$ cat src/rtl/vga_frame_decoder.sv
// vga_frame_decoder
// Receive-side VGA monitor. Registers the sync/RGB pins, rebuilds the pixel grid
// from the falling edges of HSYNC/VSYNC, checks line and frame lengths, locks
// after a run of clean frames, and reports how many lit pixels the last frame had.
module vga_frame_decoder #(
    parameter int H_ACTIVE    = 640,
    parameter int H_FP        = 16,
    parameter int H_SYNC      = 96,
    parameter int H_BP        = 48,
    parameter int V_ACTIVE    = 480,
    parameter int V_FP        = 10,
    parameter int V_SYNC      = 2,
    parameter int V_BP        = 33,
    parameter int LOCK_FRAMES = 2
) (
    input  logic        Pixelclock,
    input  logic        reset,
    input  logic        HSYNC,
    input  logic        VSYNC,
    input  logic [8:0]  RGB_in,
    output logic [9:0]  X,
    output logic [8:0]  Y,
    output logic        pixel_valid,
    output logic [8:0]  RGB_pixel,
    output logic        frame_start,
    output logic        locked,
    output logic        sync_err,
    output logic [18:0] lit_count
);

    localparam logic [10:0] H_TOTAL_C = 11'(H_SYNC + H_BP + H_ACTIVE + H_FP);
    localparam logic [10:0] V_TOTAL_C = 11'(V_SYNC + V_BP + V_ACTIVE + V_FP);
    localparam logic [9:0]  H_START   = 10'(H_SYNC + H_BP);
    localparam logic [9:0]  H_END     = 10'(H_SYNC + H_BP + H_ACTIVE - 1);
    localparam logic [9:0]  V_START   = 10'(V_SYNC + V_BP);
    localparam logic [9:0]  V_END     = 10'(V_SYNC + V_BP + V_ACTIVE - 1);
    localparam logic [3:0]  LOCK_C    = 4'(LOCK_FRAMES);

    localparam logic [1:0] ST_SEARCH = 2'd0;
    localparam logic [1:0] ST_VERIFY = 2'd1;
    localparam logic [1:0] ST_LOCKED = 2'd2;

    // pin samples and their one-cycle history (idle level is high)
    logic        hs_q, hs_p_q, vs_q, vs_p_q;
    logic [8:0]  rgb_s_q, rgb_d1_q;

    // timing counters
    logic [9:0]  h_cnt_q, h_cnt_d;
    logic [9:0]  v_cnt_q, v_cnt_d;
    logic        vpend_q, vpend_d;   // VSYNC fell since the last HSYNC fall
    logic        hchk_q, hchk_d;     // line length check armed

    // lock FSM
    logic [1:0]  state_q, state_d;
    logic [3:0]  good_q, good_d;
    logic        errseen_q, errseen_d;

    // lit pixel counting
    logic [18:0] run_q, run_d;
    logic [18:0] lit_q, lit_d;

    // output registers
    logic [9:0]  x_q, x_d;
    logic [8:0]  y_q, y_d;
    logic        pv_q, pv_d;
    logic [8:0]  rgbp_q;
    logic        fs_q;
    logic        locked_q;
    logic        err_q;

    // decoded events
    logic hfall_s, vfall_s, boundary_s, lost_s, line_err_s, frame_err_s, err_s;
    logic hact_s, vact_s;

    // Event decode from the registered pin samples
    always_comb begin
        hfall_s     = hs_p_q & ~hs_q;
        vfall_s     = vs_p_q & ~vs_q;
        boundary_s  = hfall_s & (vfall_s | vpend_q);
        lost_s      = ~hfall_s & (h_cnt_q == 10'd1022);
        line_err_s  = hfall_s & hchk_q & (({1'b0, h_cnt_q} + 11'd1) != H_TOTAL_C);
        frame_err_s = boundary_s & (state_q != ST_SEARCH)
                      & (({1'b0, v_cnt_q} + 11'd1) != V_TOTAL_C);
        err_s       = lost_s | line_err_s | frame_err_s;
    end

    // Next state of the horizontal/vertical counters and their flags
    always_comb begin
        h_cnt_d = h_cnt_q;
        v_cnt_d = v_cnt_q;
        vpend_d = vpend_q;
        hchk_d  = hchk_q;
        if (hfall_s) begin
            h_cnt_d = 10'd0;
            vpend_d = 1'b0;
            hchk_d  = 1'b1;
            if (boundary_s) begin
                v_cnt_d = 10'd0;
            end else if (v_cnt_q != 10'd1023) begin
                v_cnt_d = v_cnt_q + 10'd1;
            end else begin
                v_cnt_d = v_cnt_q;
            end
        end else begin
            if (h_cnt_q != 10'd1023) begin
                h_cnt_d = h_cnt_q + 10'd1;
            end else begin
                h_cnt_d = h_cnt_q;
            end
            if (vfall_s) begin
                vpend_d = 1'b1;
            end else begin
                vpend_d = vpend_q;
            end
            // after a lost line the next HSYNC fall only re-anchors the counter
            if (lost_s) begin
                hchk_d = 1'b0;
            end else begin
                hchk_d = hchk_q;
            end
        end
    end

    // Lock FSM: lost HSYNC wins over everything, a frame with an error counts as bad
    always_comb begin
        state_d   = state_q;
        good_d    = good_q;
        errseen_d = errseen_q | err_s;
        if (lost_s) begin
            state_d   = ST_SEARCH;
            good_d    = 4'd0;
            errseen_d = 1'b0;
        end else begin
            case (state_q)
                ST_SEARCH: begin
                    errseen_d = 1'b0;
                    if (boundary_s) begin
                        state_d = ST_VERIFY;
                        good_d  = 4'd0;
                    end else begin
                        state_d = ST_SEARCH;
                    end
                end
                ST_VERIFY: begin
                    if (boundary_s) begin
                        errseen_d = 1'b0;
                        if (errseen_q | err_s) begin
                            good_d = 4'd0;
                        end else if ((good_q + 4'd1) >= LOCK_C) begin
                            good_d  = good_q + 4'd1;
                            state_d = ST_LOCKED;
                        end else begin
                            good_d = good_q + 4'd1;
                        end
                    end else if (err_s) begin
                        good_d = 4'd0;
                    end else begin
                        good_d = good_q;
                    end
                end
                ST_LOCKED: begin
                    if (err_s) begin
                        state_d   = ST_VERIFY;
                        good_d    = 4'd0;
                        // the frame in progress already carries this error
                        errseen_d = ~boundary_s;
                    end else if (boundary_s) begin
                        errseen_d = 1'b0;
                    end else begin
                        errseen_d = errseen_q;
                    end
                end
                default: begin
                    state_d   = ST_SEARCH;
                    good_d    = 4'd0;
                    errseen_d = 1'b0;
                end
            endcase
        end
    end

    // Running lit counter, snapshotted into lit_count at each frame boundary
    always_comb begin
        run_d = run_q;
        lit_d = lit_q;
        if (boundary_s) begin
            lit_d = run_q;
            run_d = 19'd0;
        end else if (pv_q && (rgbp_q != 9'd0)) begin
            run_d = run_q + 19'd1;
        end else begin
            run_d = run_q;
        end
    end

    // Active window and pixel coordinates for the output stage
    always_comb begin
        hact_s = (h_cnt_q >= H_START) && (h_cnt_q <= H_END);
        vact_s = (v_cnt_q >= V_START) && (v_cnt_q <= V_END);
        x_d    = 10'd0;
        y_d    = 9'd0;
        if (hact_s) begin
            x_d = h_cnt_q - H_START;
        end else begin
            x_d = 10'd0;
        end
        if (vact_s) begin
            y_d = 9'(v_cnt_q - V_START);
        end else begin
            y_d = 9'd0;
        end
        pv_d = hact_s & vact_s & locked_q;
    end

    // Pin sampling; RGB gets one extra stage to line up with the counters
    always_ff @(posedge Pixelclock or negedge reset) begin
        if (!reset) begin
            hs_q     <= 1'b1;
            hs_p_q   <= 1'b1;
            vs_q     <= 1'b1;
            vs_p_q   <= 1'b1;
            rgb_s_q  <= 9'd0;
            rgb_d1_q <= 9'd0;
        end else begin
            hs_q     <= HSYNC;
            hs_p_q   <= hs_q;
            vs_q     <= VSYNC;
            vs_p_q   <= vs_q;
            rgb_s_q  <= RGB_in;
            rgb_d1_q <= rgb_s_q;
        end
    end

    // Timing counters, lock FSM and lit counters
    always_ff @(posedge Pixelclock or negedge reset) begin
        if (!reset) begin
            h_cnt_q   <= 10'd0;
            v_cnt_q   <= 10'd0;
            vpend_q   <= 1'b0;
            hchk_q    <= 1'b0;
            state_q   <= ST_SEARCH;
            good_q    <= 4'd0;
            errseen_q <= 1'b0;
            run_q     <= 19'd0;
            lit_q     <= 19'd0;
        end else begin
            h_cnt_q   <= h_cnt_d;
            v_cnt_q   <= v_cnt_d;
            vpend_q   <= vpend_d;
            hchk_q    <= hchk_d;
            state_q   <= state_d;
            good_q    <= good_d;
            errseen_q <= errseen_d;
            run_q     <= run_d;
            lit_q     <= lit_d;
        end
    end

    // Registered outputs
    always_ff @(posedge Pixelclock or negedge reset) begin
        if (!reset) begin
            x_q      <= 10'd0;
            y_q      <= 9'd0;
            pv_q     <= 1'b0;
            rgbp_q   <= 9'd0;
            fs_q     <= 1'b0;
            locked_q <= 1'b0;
            err_q    <= 1'b0;
        end else begin
            x_q      <= x_d;
            y_q      <= y_d;
            pv_q     <= pv_d;
            rgbp_q   <= rgb_d1_q;
            fs_q     <= boundary_s;
            locked_q <= (state_q == ST_LOCKED);
            err_q    <= err_s;
        end
    end

    assign X           = x_q;
    assign Y           = y_q;
    assign pixel_valid = pv_q;
    assign RGB_pixel   = rgbp_q;
    assign frame_start = fs_q;
    assign locked      = locked_q;
    assign sync_err    = err_q;
    assign lit_count   = lit_q;

endmodule

$ cat config.mk
export PLATFORM = asap7
export DESIGN_NAME = vga_frame_decoder
export DESIGN_NICKNAME = d
export VERILOG_FILES = /design/src/rtl/vga_frame_decoder.sv
export SDC_FILE = /design/constraint.sdc
export NUM_CORES = 1
export LEC_CHECK = 0
export ABC_AREA = 1
export BUFFER_PORTS_ARGS = -buffer_cell BUFx2_ASAP7_75t_R
export CORE_ASPECT_RATIO = 0.6
export CORE_MARGIN = 1
export CORE_UTILIZATION = 50
export CORNER = BC
export DETAILED_ROUTE_END_ITERATION = 8
export PLACE_DENSITY = 0.71
export REMOVE_ABC_BUFFERS = 1
export SETUP_SLACK_MARGIN = 5.0
export SLEW_MARGIN = 20
export SYNTH_ARGS = -nofsm -noshare
export SYNTH_HDL_FRONTEND = slang
export SYNTH_SLANG_ARGS = --single-unit
$ cat constraint.sdc
# times in ps, capacitances in fF
create_clock -name Pixelclock -period 470 [get_ports Pixelclock]
set_input_delay 23.5 -clock Pixelclock [delete_from_list [all_inputs] [get_ports Pixelclock]]
set_output_delay 23.5 -clock Pixelclock [all_outputs]
set_load 3 [all_outputs]
==> impl_metrics.csv, run 1 <==
group,metric,value,unit
power,vdd_drop_max,4.32,mV
setup_path,crit_type,"register to register",
detailed_routing,via_per_inst,6.07,
floorplanning,rows,36,
synth,synth_seq_cells,121,
flow_run,drv_cap,0,
detailed_routing,routedWlPerCell,1.58,um
detailed_routing,wirelength_m2,570,um
cts,clockBufferDepth,2,
detailed_routing,postRouteAntennaNets,0,
global_routing,grt_max_degree,90,
detailed_routing,vias,5483,
setup_path,endpoint_kind,"register",
floorplanning,die_w,18.7,um
cts,tritoncts,"built",
detailed_routing,initialDrtViolationCount,150,
timing,clock_skew,3.89,ps
synth,yosysWarnings,1,
synth,seq_area_frac_synth,0.550,
setup_path,crit_path_start_kind,"register",
timing,setup_tns,0,ps
floorplanning,die_h,12.0,um
setup_path,ff2ff_setup_slack,204,ps
detailed_routing,drcViolationCount,0,
cts,cts_buffers,17,
detailed_routing,drt_pass1_iterations,3,
synth,async_flop_share,1.00,
floorplanning,top_level_ports,64,
final_layout,nets,831,
synth,syn_area_per_cell,0.145,um^2
cts,root_buffer,"BUFx4",
final_layout,multi_input_area,30.3,um^2
global_routing,grt_usage,0.0808,
setup_path,reg2reg_depth,7,
cts,cts_hold_buf,44,
global_routing,gr-total-overflow,0,
placed_design,pre_cts_slack,210,ps
placed_design,dp_hpwl,996,um
synth,synth_top_cell_by_area,"DFFASRHQNx1",
placed_design,gp_congestion,0.612,
floorplanning,die_area,224,um^2
timing,tightest_slew,99.1,ps
floorplanning,fp.coreArea,162,um^2
timing,fin_ws,204,ps
setup_path,rr_endpoint,"run_q[8]",
detailed_routing,m3_wirelength,671,um
timing,setup_viol,0,
setup_path,worst_ep_required_time,516,ps
setup_path,r2r_start,"hs_q",
final_layout,n_antenna_cell,0,
detailed_routing,wl,1430,um
final_layout,ff_latch_area,45.9,um^2
final_layout,syn2layout_area_growth,24.9,%
final_layout,fillers,833,
final_layout,drive_above_1_share,0.260,
run_status,status,"finished, final reports clean",
timing,drv_slew,0,
detailed_routing,dr_wl_m4,148,um
global_routing,grt_pass1_vias,5114,
timing,relSlewSlack,0.690,
global_routing,grt_pass1_wl,2390,um
min_path,hp-start,"RGB_in[3]",
cts,clock-sinks,121,
timing,hold_viol_final,0,
timing,period_minus_slack,266,ps
placed_design,port_buffers,63,
cts,cts.clk_slew.worst_paths,12,ps
power,p_leak,49.4,nW
synth,synth.distinct_cells,32,
synth,syn_area,83.4,um^2
cts,clk_latency,61,ps
min_path,whs_path_depth,5,
synth,synth_ff_type,"DFFASRHQNx1",
cts,cts.repair.resized,0,
cts,htree_levels,4,
synth,synthTopCellsByArea,"DFFASRHQNx1, INVx1, NOR2x1",
timing,fin_crit_sh,0.567,
power,power.density,8240,nW/um^2
min_path,hold_path_end,"rgb_s_q[3]",
floorplanning,initial_core_util,0.516,
timing,rsz0062_at_grt,"no",
detailed_routing,top_layer_used,"M5",
setup_path,arrival,312,ps
min_path,worstHoldPathType,"input pin to register",
timing,fmax,3.75,GHz
synth,synthCells,575,
setup_path,crit_fanout,34,
cts,cts_setup_buffers,0,
synth,yosysTopAreaCellShare,0.550,
cell families after synthesis:
kind of cell,count (synthesis),share of synthesized area
flip-flops,121,0.550
other,1,0.000525
AND/OR/NAND/NOR,192,0.220
buffers and inverters,153,0.0860
XOR/XNOR,8,0.0156
AO/OA/AOI/OAI,100,0.128
power breakdown:
part | total (mW) | internal [mW] | leakage (nW) | switching (mW)
combinational | 0.136 | 0.0494 | 31.9 | 0.0867
clock | 0.439 | 0.257 | 4.65 | 0.182
sequential | 0.284 | 0.267 | 12.8 | 0.0168
placed cells by master (no fill, tap or decap), types with 3 or more instances in the layout:
| master | synthesis | layout |
|---|---|---|
| INVx1 | 137 | 137 |
| DFFASRHQNx1 | 121 | 121 |
| TIEHIx1 | 1 | 121 |
| BUFx2 | 12 | 112 |
| NOR2x1 | 57 | 57 |
| AND3x1 | 47 | 47 |
| NAND2x1 | 39 | 39 |
| AO21x1 | 39 | 39 |
| AND2x2 | 22 | 22 |
| OA21x2 | 19 | 19 |
| BUFx10 | 0 | 16 |
| OAI21x1 | 14 | 14 |
| NAND3x1 | 9 | 9 |
| AOI21x1 | 8 | 8 |
| XOR2x2 | 7 | 7 |
| NOR2x2 | 6 | 6 |
| INVx5 | 0 | 6 |
| OA211x2 | 5 | 5 |
| AO32x1 | 5 | 5 |
| INVx3 | 1 | 4 |
| OAI22x1 | 4 | 4 |
| BUFx3 | 0 | 4 |
| NAND2x2 | 3 | 3 |
| NOR3x1 | 3 | 3 |
how the worst max path moves through the flow:
stage / start / endpoint / cells past startpoint
5_1_grt: hs_q / run_q[8] / 7
3_3_place_gp: hs_q / run_q[17] / 7
6_report: hs_q / run_q[8] / 7
2_1_floorplan: hs_q / good_q[0] / 8
3_5_place_dp: hs_q / run_q[17] / 7
4_1_cts: hs_q / run_q[17] / 7
Yosys cell counts (3+ instances only):
cell type,n
DFFASRHQNx1,121
NOR3x1,3
BUFx2,12
AND3x1,47
NOR2x2,6
OA211x2,5
AO21x1,39
INVx1,137
AOI21x1,8
NAND2x1,39
NAND2x2,3
OA21x2,19
OAI22x1,4
AO32x1,5
NOR2x1,57
NAND3x1,9
OAI21x1,14
XOR2x2,7
AND2x2,22
critical path, stage by stage (launching register included):
cell and delay [ps]:
DFFASRHQNx1 44, NAND2x1 44, INVx1 16, AND2x2 38
INVx1 20, BUFx3 40, OA21x2 24, OA21x2 16
cell type report:
type / count / area share
clock inverters: 11 / 0.0119
tie cells: 121 / 0.0508
inverters: 140 / 0.0594
clock buffers: 21 / 0.0392
multi-input cells: 300 / 0.291
repair buffers: 117 / 0.0872
flip-flops and latches: 121 / 0.440
well taps: 72 / 0.0202
state kept, by name (all words and copies together), names as in the netlist, 4 cells and up:
signal	flops
lit_count	19
rgb_s_q	9
RGB_pixel	9
rgb_d1_q	9
good_q	4
h_cnt_q	10
v_cnt_q	10
Y	9
X	10
run_q	19
routing by layer:
metal | global-route usage | up-vias
M1 | - | 2144
M2 | 0.196 | 2979
M3 | 0.151 | 312
M4 | 0.0300 | 48
M5 | 0.0240 | 0
M6 | 0 | 0
M7 | 0 | -
metrics by stage:
| step | utilization | std cells | hold WS [ps] | instance area [um^2] | total power, mW |
|---|---|---|---|---|---|
| after floorplan | - | 682 | -2.29 | 87.6 | 0.388 |
| after global placement | 0.585 | 820 | 24.6 | 94.6 | 0.411 |
| after detailed placement | 0.585 | 820 | 24.6 | 94.6 | 0.413 |
| after CTS | 0.638 | 896 | 0.901 | 103 | 0.856 |
| after global routing | 0.644 | 903 | 5.31 | 104 | 0.883 |
| final | 0.644 | 903 | 7.44 | 104 | 0.859 |
(Power assumes the default switching activity.)
==> run 2, diff against run 1 <==
==> constraint.sdc (replaced) <==
# times in ps, capacitances in fF
create_clock -name Pixelclock -period 270 [get_ports Pixelclock]
set_input_delay 13.5 -clock Pixelclock [delete_from_list [all_inputs] [get_ports Pixelclock]]
set_output_delay 13.5 -clock Pixelclock [all_outputs]
set_load 3 [all_outputs]
==> run 2 against run 1 <==
Compared with the run above: worst setup slack got worse by 180 ps; global-route usage up 0.47 points; total power grew 71%; register-to-register slack worse by 180 ps; wire length grew 4.1%; first-iteration DRC count fell by 11%; clock-buffer cell count fell by 2; combinational power grew 79%; clock power grew 66%; non-clock buffer count grew 17; final cell count is 1.8% higher; critical path type unchanged; largest cell class unchanged; largest power group unchanged.
==> impl_metrics.csv, run 2 (synthesized netlist as in run 1, its figures left out) <==
group,metric,value,unit
floorplanning,top_level_ports,64,
cts,cts_buffers,17,
floorplanning,initial_core_util,0.516,
final_layout,nets,848,
setup_path,worst_ep_required_time,315,ps
final_layout,design_area,105,um^2
setup_path,arrival,294,ps
timing,fin_crit_sh,0.924,
timing,period_minus_slack,249,ps
floorplanning,die_h,12.0,um
setup_path,endpoint,"good_q[1]",
setup_path,path_buf_inv,2,
timing,relSlewSlack,0.513,
setup_path,crit_path_start_kind,"register",
cts,clockBufferDepth,2,
detailed_routing,routedWlPerCell,1.62,um
power,vdd_drop_max,7.00,mV
run_status,status,"finished, final reports clean",
placed_design,gp_congestion,0.602,
detailed_routing,postRouteAntennaNets,0,
cts,htree_levels,4,
cts,cts.clk_slew.worst_paths,11,ps
final_layout,final_common_cell,"INVx1",
power,power.density,14000,nW/um^2
cts,clk_latency,61,ps
detailed_routing,vias,5636,
placed_design,dp_hpwl,1060,um
setup_path,path_cells,"NOR2x1, NAND2x1, INVx1, NAND3x1, NAND2x1, NOR2x1, NAND2x1, AOI21x1, NAND3x1, INVx1, NAND2x1, OAI21x1",
placed_design,placed_area,95.3,um^2
setup_path,slowest_delay,63,ps
timing,hold_viol_final,0,
floorplanning,fp.coreArea,162,um^2
timing,clock_skew,4.04,ps
detailed_routing,wl,1490,um
detailed_routing,drcViolationCount,0,
floorplanning,die_area,224,um^2
setup_path,cp-startpoint,"v_cnt_q[5]",
placed_design,port_buffers,63,
global_routing,grt_pass1_vias,5431,
setup_path,endpoint_kind,"register",
setup_path,crit_type,"register to register",
min_path,worstHoldPathType,"input pin to asynchronous set/reset pin",
final_layout,layout_common_cells,"INVx1, BUFx2, DFFASRHQNx1, TIEHIx1, NOR2x1",
setup_path,rr_endpoint,"good_q[1]",
power,total_power,1.47,mW
setup_path,critPathTopFamily,"simple AND/OR/NAND/NOR gates",
setup_path,slowest_stage,"DFFASRHQNx1",
global_routing,grt_usage,0.0855,
setup_path,r2r_start,"v_cnt_q[5]",
cts,root_buffer,"BUFx4",
cts,clock-sinks,121,
setup_path,worst-path-stages,12,
detailed_routing,drt_pass1_iterations,4,
floorplanning,rows,36,
setup_path,reg2reg_depth,12,
cts,cts.repair.resized,0,
power,p_leak,49.8,nW
detailed_routing,initialDrtViolationCount,133,
final_layout,syn2layout_area_growth,25.9,%
timing,setup_viol,0,
setup_path,crit_top_cell,"NAND2x1",
final_layout,drive_above_1_share,0.274,
timing,drv_slew,0,
global_routing,gr-total-overflow,0,
final_layout,n_antenna_cell,0,
flow_run,drv_cap,0,
timing,tightest_slew,156,ps
timing,rsz0062_at_grt,"no",
detailed_routing,via_per_inst,6.13,
setup_path,crit_fanout,7,
global_routing,grt_max_degree,48,
cts,tritoncts,"built",
setup_path,ff2ff_setup_slack,21,ps
global_routing,grt_pass1_wl,2510,um
floorplanning,die_w,18.7,um
timing,fmax,4.01,GHz
## run 2: cell types whose count changed in the layout (fill, tap and decap cells not counted), sizes merged
| cell | change |
|---|---|
| BUF | +15 |
| CKINVDC | +1 |
## run 2: how the worst min path moves through the flow
| stage | end | slack [ps] |
|---|---|---|
| floorplan | hs_p_q | -12 |
| global placement | rgb_s_q[7] | 15 |
| detailed placement | hs_q | 15 |
| CTS | hs_p_q | 7 |
| global route | hs_p_q | 7 |
| finish | hs_p_q | 8 |
## run 2: repair_timing
| item | 4_1_cts | 5_1_grt |
|---|---|---|
| hold buffers | 61 | 0 |
| endpoints found under the hold margin | 59 | 0 |
| setup buffers | 0 | 0 |
## run 2: metrics by stage
step | setup WS [ps] | hold WS, ps | cells | utilization | TNS [ps]
2_1_floorplan | -80.4 | -12.3 | 682 | - | -1634
3_3_place_gp | 26.3 | 14.5 | 827 | 0.589 | 0
3_5_place_dp | 25.4 | 14.6 | 827 | 0.589 | 0
4_1_cts | 22.5 | 7.14 | 919 | 0.650 | 0
5_1_grt | 10.3 | 7.37 | 919 | 0.650 | 0
6_report | 20.5 | 8.28 | 919 | 0.650 | 0
## run 2: worst reg2reg max path: stages, from the launching register on
cell	delay [ps]
DFFASRHQNx1	63
NOR2x1	19
NAND2x1	22
INVx1	17
NAND3x1	20
NAND2x1	10
NOR2x1	9
NAND2x1	8
AOI21x1	12
NAND3x1	22
INVx1	15
NAND2x1	8
OAI21x1	9
## run 2: area by class of cell
class,instances,area [um^2]
Fill cell,848,56.7
Sequential cell,121,45.9
Multi-Input combinational cell,300,30.3
Timing Repair Buffer,134,9.99
Inverter,140,6.18
Tie cell,121,5.29
Clock buffer,19,3.78
Tap cell,72,2.10
Clock inverter,12,1.50
## run 2: report_power, final
group	switching (mW)	internal (mW)
logic	0.155	0.0892
clock network	0.311	0.419
registers	0.0271	0.465
## run 2: metal layers
metal / wire (um) / global-route usage / vias to the layer above
M7: 0 / 0 / -
M6: 0 / 0 / 0
M5: 35 / 0.0215 / 0
M4: 150 / 0.0293 / 52
M3: 731 / 0.169 / 305
M2: 570 / 0.202 / 3101
M1: - / - / 2178
==> run 3, diff against run 2 <==
--- a/config.mk
+++ b/config.mk
@@ -9,10 +9,10 @@
 export BUFFER_PORTS_ARGS = -buffer_cell BUFx2_ASAP7_75t_R
 export CORE_ASPECT_RATIO = 0.6
 export CORE_MARGIN = 1
-export CORE_UTILIZATION = 50
+export CORE_UTILIZATION = 60
 export CORNER = BC
 export DETAILED_ROUTE_END_ITERATION = 8
-export PLACE_DENSITY = 0.71
+export PLACE_DENSITY = 0.82
 export REMOVE_ABC_BUFFERS = 1
 export SETUP_SLACK_MARGIN = 5.0
 export SLEW_MARGIN = 20
==> constraint.sdc (replaced) <==
# times in ps, capacitances in fF
create_clock -name Pixelclock -period 299 [get_ports Pixelclock]
set_input_delay 14.95 -clock Pixelclock [delete_from_list [all_inputs] [get_ports Pixelclock]]
set_output_delay 14.95 -clock Pixelclock [all_outputs]
set_load 3 [all_outputs]
==> run 3 against run 2 <==
Compared with the run above: final cell count decreased by 1.1%; register-to-register slack improved by 22 ps; critical path type unchanged; wire length is 1.1% higher; fmax shrank 2.6%; first-iteration DRC count is 13% lower; largest power group unchanged; hold slack worse by 5.5 ps; global-route usage rose by 1.5 points; sequential cell count unchanged; design area decreased by 0.76%; die area decreased by 14%.
==> impl_metrics.csv, run 3 (synthesized netlist as in run 1, its figures left out) <==
group,metric,value,unit
timing,drv_slew,0,
placed_design,dp_cells,817,
min_path,worstHoldPathType,"input pin to register",
placed_design,pre_cts_slack,47.0,ps
cts,clockBufferDepth,2,
timing,relSlewSlack,0.605,
floorplanning,initial_core_util,0.617,
setup_path,crit_type,"register to register",
setup_path,path_buf_inv,1,
placed_design,dp_hpwl,1030,um
detailed_routing,postRouteAntennaNets,0,
floorplanning,fp.coreArea,135,um^2
flow_run,drv_cap,0,
setup_path,worst-path-stages,9,
setup_path,slowest_delay,58,ps
cts,tritoncts,"built",
timing,hold_ws,2.82,ps
setup_path,path_cells,"NOR2x2, INVx3, NAND2x1, NOR2x2, AND2x2, NAND2x1, OR5x1, NAND2x2, AND3x1",
setup_path,slowest_stage,"DFFASRHQNx1",
final_layout,n_antenna_cell,0,
final_layout,drive_above_1_share,0.270,
setup_path,endpoint_kind,"register",
placed_design,placed_area,94.7,um^2
power,p_leak,49.4,nW
floorplanning,die_area,192,um^2
min_path,whs_path_depth,5,
setup_path,reg2reg_depth,9,
detailed_routing,dr_wl_m4,176,um
timing,hold_viol_final,0,
timing,rsz0062_at_grt,"no",
global_routing,grt_pass1_vias,5432,
detailed_routing,m3_wirelength,738,um
final_layout,ff_latch_area,45.9,um^2
detailed_routing,wirelength_m2,549,um
detailed_routing,drcViolationCount,0,
detailed_routing,top_layer_used,"M5",
timing,fmax,3.90,GHz
run_status,status,"finished, final reports clean",
final_layout,post_layout_nonfiller_instances,909,
floorplanning,top_level_ports,64,
timing,fin_ws,42.8,ps
placed_design,gp_congestion,0.566,
detailed_routing,wl,1500,um
cts,cts.clk_slew.worst_paths,11,ps
final_layout,final_common_cell,"INVx1",
global_routing,gr-total-overflow,0,
timing,fin_crit_sh,0.857,
cts,root_buffer,"BUFx4",
final_layout,design_area,104,um^2
timing,setup_viol,0,
global_routing,grt_pass1_wl,2510,um
final_layout,nets,843,
cts,clk_latency,61,ps
final_layout,layout_common_cells,"INVx1, BUFx2, DFFASRHQNx1, TIEHIx1, NOR2x1",
floorplanning,die_h,11.1,um
setup_path,arrival,302,ps
global_routing,grt_usage,0.100,
final_layout,syn2layout_area_growth,25.0,%
final_layout,fillers,651,
detailed_routing,drt_pass1_iterations,4,
final_layout,multi_input_area,30.3,um^2
timing,tightest_slew,126,ps
cts,clock-sinks,121,
cts,cts_buffers,17,
timing,clock_skew,4.27,ps
setup_path,critPathTopFamily,"simple AND/OR/NAND/NOR gates",
placed_design,port_buffers,63,
floorplanning,rows,33,
detailed_routing,routedWlPerCell,1.65,um
detailed_routing,initialDrtViolationCount,116,
detailed_routing,via_per_inst,6.32,
cts,htree_levels,4,
setup_path,worst_ep_required_time,345,ps
detailed_routing,vias,5745,
power,vdd_drop_max,6.01,mV
power,power.density,13000,nW/um^2
floorplanning,die_w,17.2,um
setup_path,crit_fanout,9,
setup_path,crit_path_start_kind,"register",
timing,period_minus_slack,256,ps
global_routing,grt_max_degree,38,
==> run 3: path summary, 6_finish.rpt <==
check	startpoint	slack, ps	endpoint
max	v_cnt_q[0]	43	pixel_valid
min	HSYNC	3	hs_q
max reg2reg	v_cnt_q[0]	43	pixel_valid
min reg2reg	rgb_s_q[7]	28	rgb_d1_q[7]
max in group asynchronous	reset	216	vpend_q
min in group asynchronous	reset	3	vs_q
==> run 3: what timing repair did <==
item,4_1_cts,5_1_grt
hold buffers,59,1
setup buffers,0,0
endpoints found under the hold margin,72,1
resized for setup,0,0
==> run 3: per-stage QoR <==
step,TNS (ps),total power [mW],util
after floorplan,-523,0.609,-
after global placement,0,0.647,0.700
after detailed placement,0,0.650,0.700
after CTS,0,1.35,0.770
after global routing,0,1.39,0.771
final,0,1.35,0.771
==> run 3: cell type report <==
cell class              count  area share
repair buffers            129      0.0912
inverters                 140      0.0593
clock inverters             9     0.00714
multi-input cells         300       0.291
flip-flops and latches    121       0.440
clock buffers              23      0.0421
tie cells                 121      0.0508
well taps                  66      0.0185
==> run 3: worst min-delay path, cell delays in order <==
cell and delay (ps):
BUFx2 10, BUFx2 12, BUFx2 12, BUFx2 12, BUFx2 12
==> run 3: routing by layer <==
layer,GRT usage,vias to the layer above
M5,0.0274,0
M6,0,0
M1,-,2169
M7,0,-
M4,0.0356,55
M3,0.201,398
M2,0.230,3123
==> run 3: power by group <==
part	total (mW)	switching [mW]	internal [mW]	leakage, nW
registers	0.446	0.0263	0.420	12.8
logic	0.216	0.138	0.0783	32.0
clock network	0.688	0.266	0.422	4.67
total	1.35	0.429	0.920	49.4
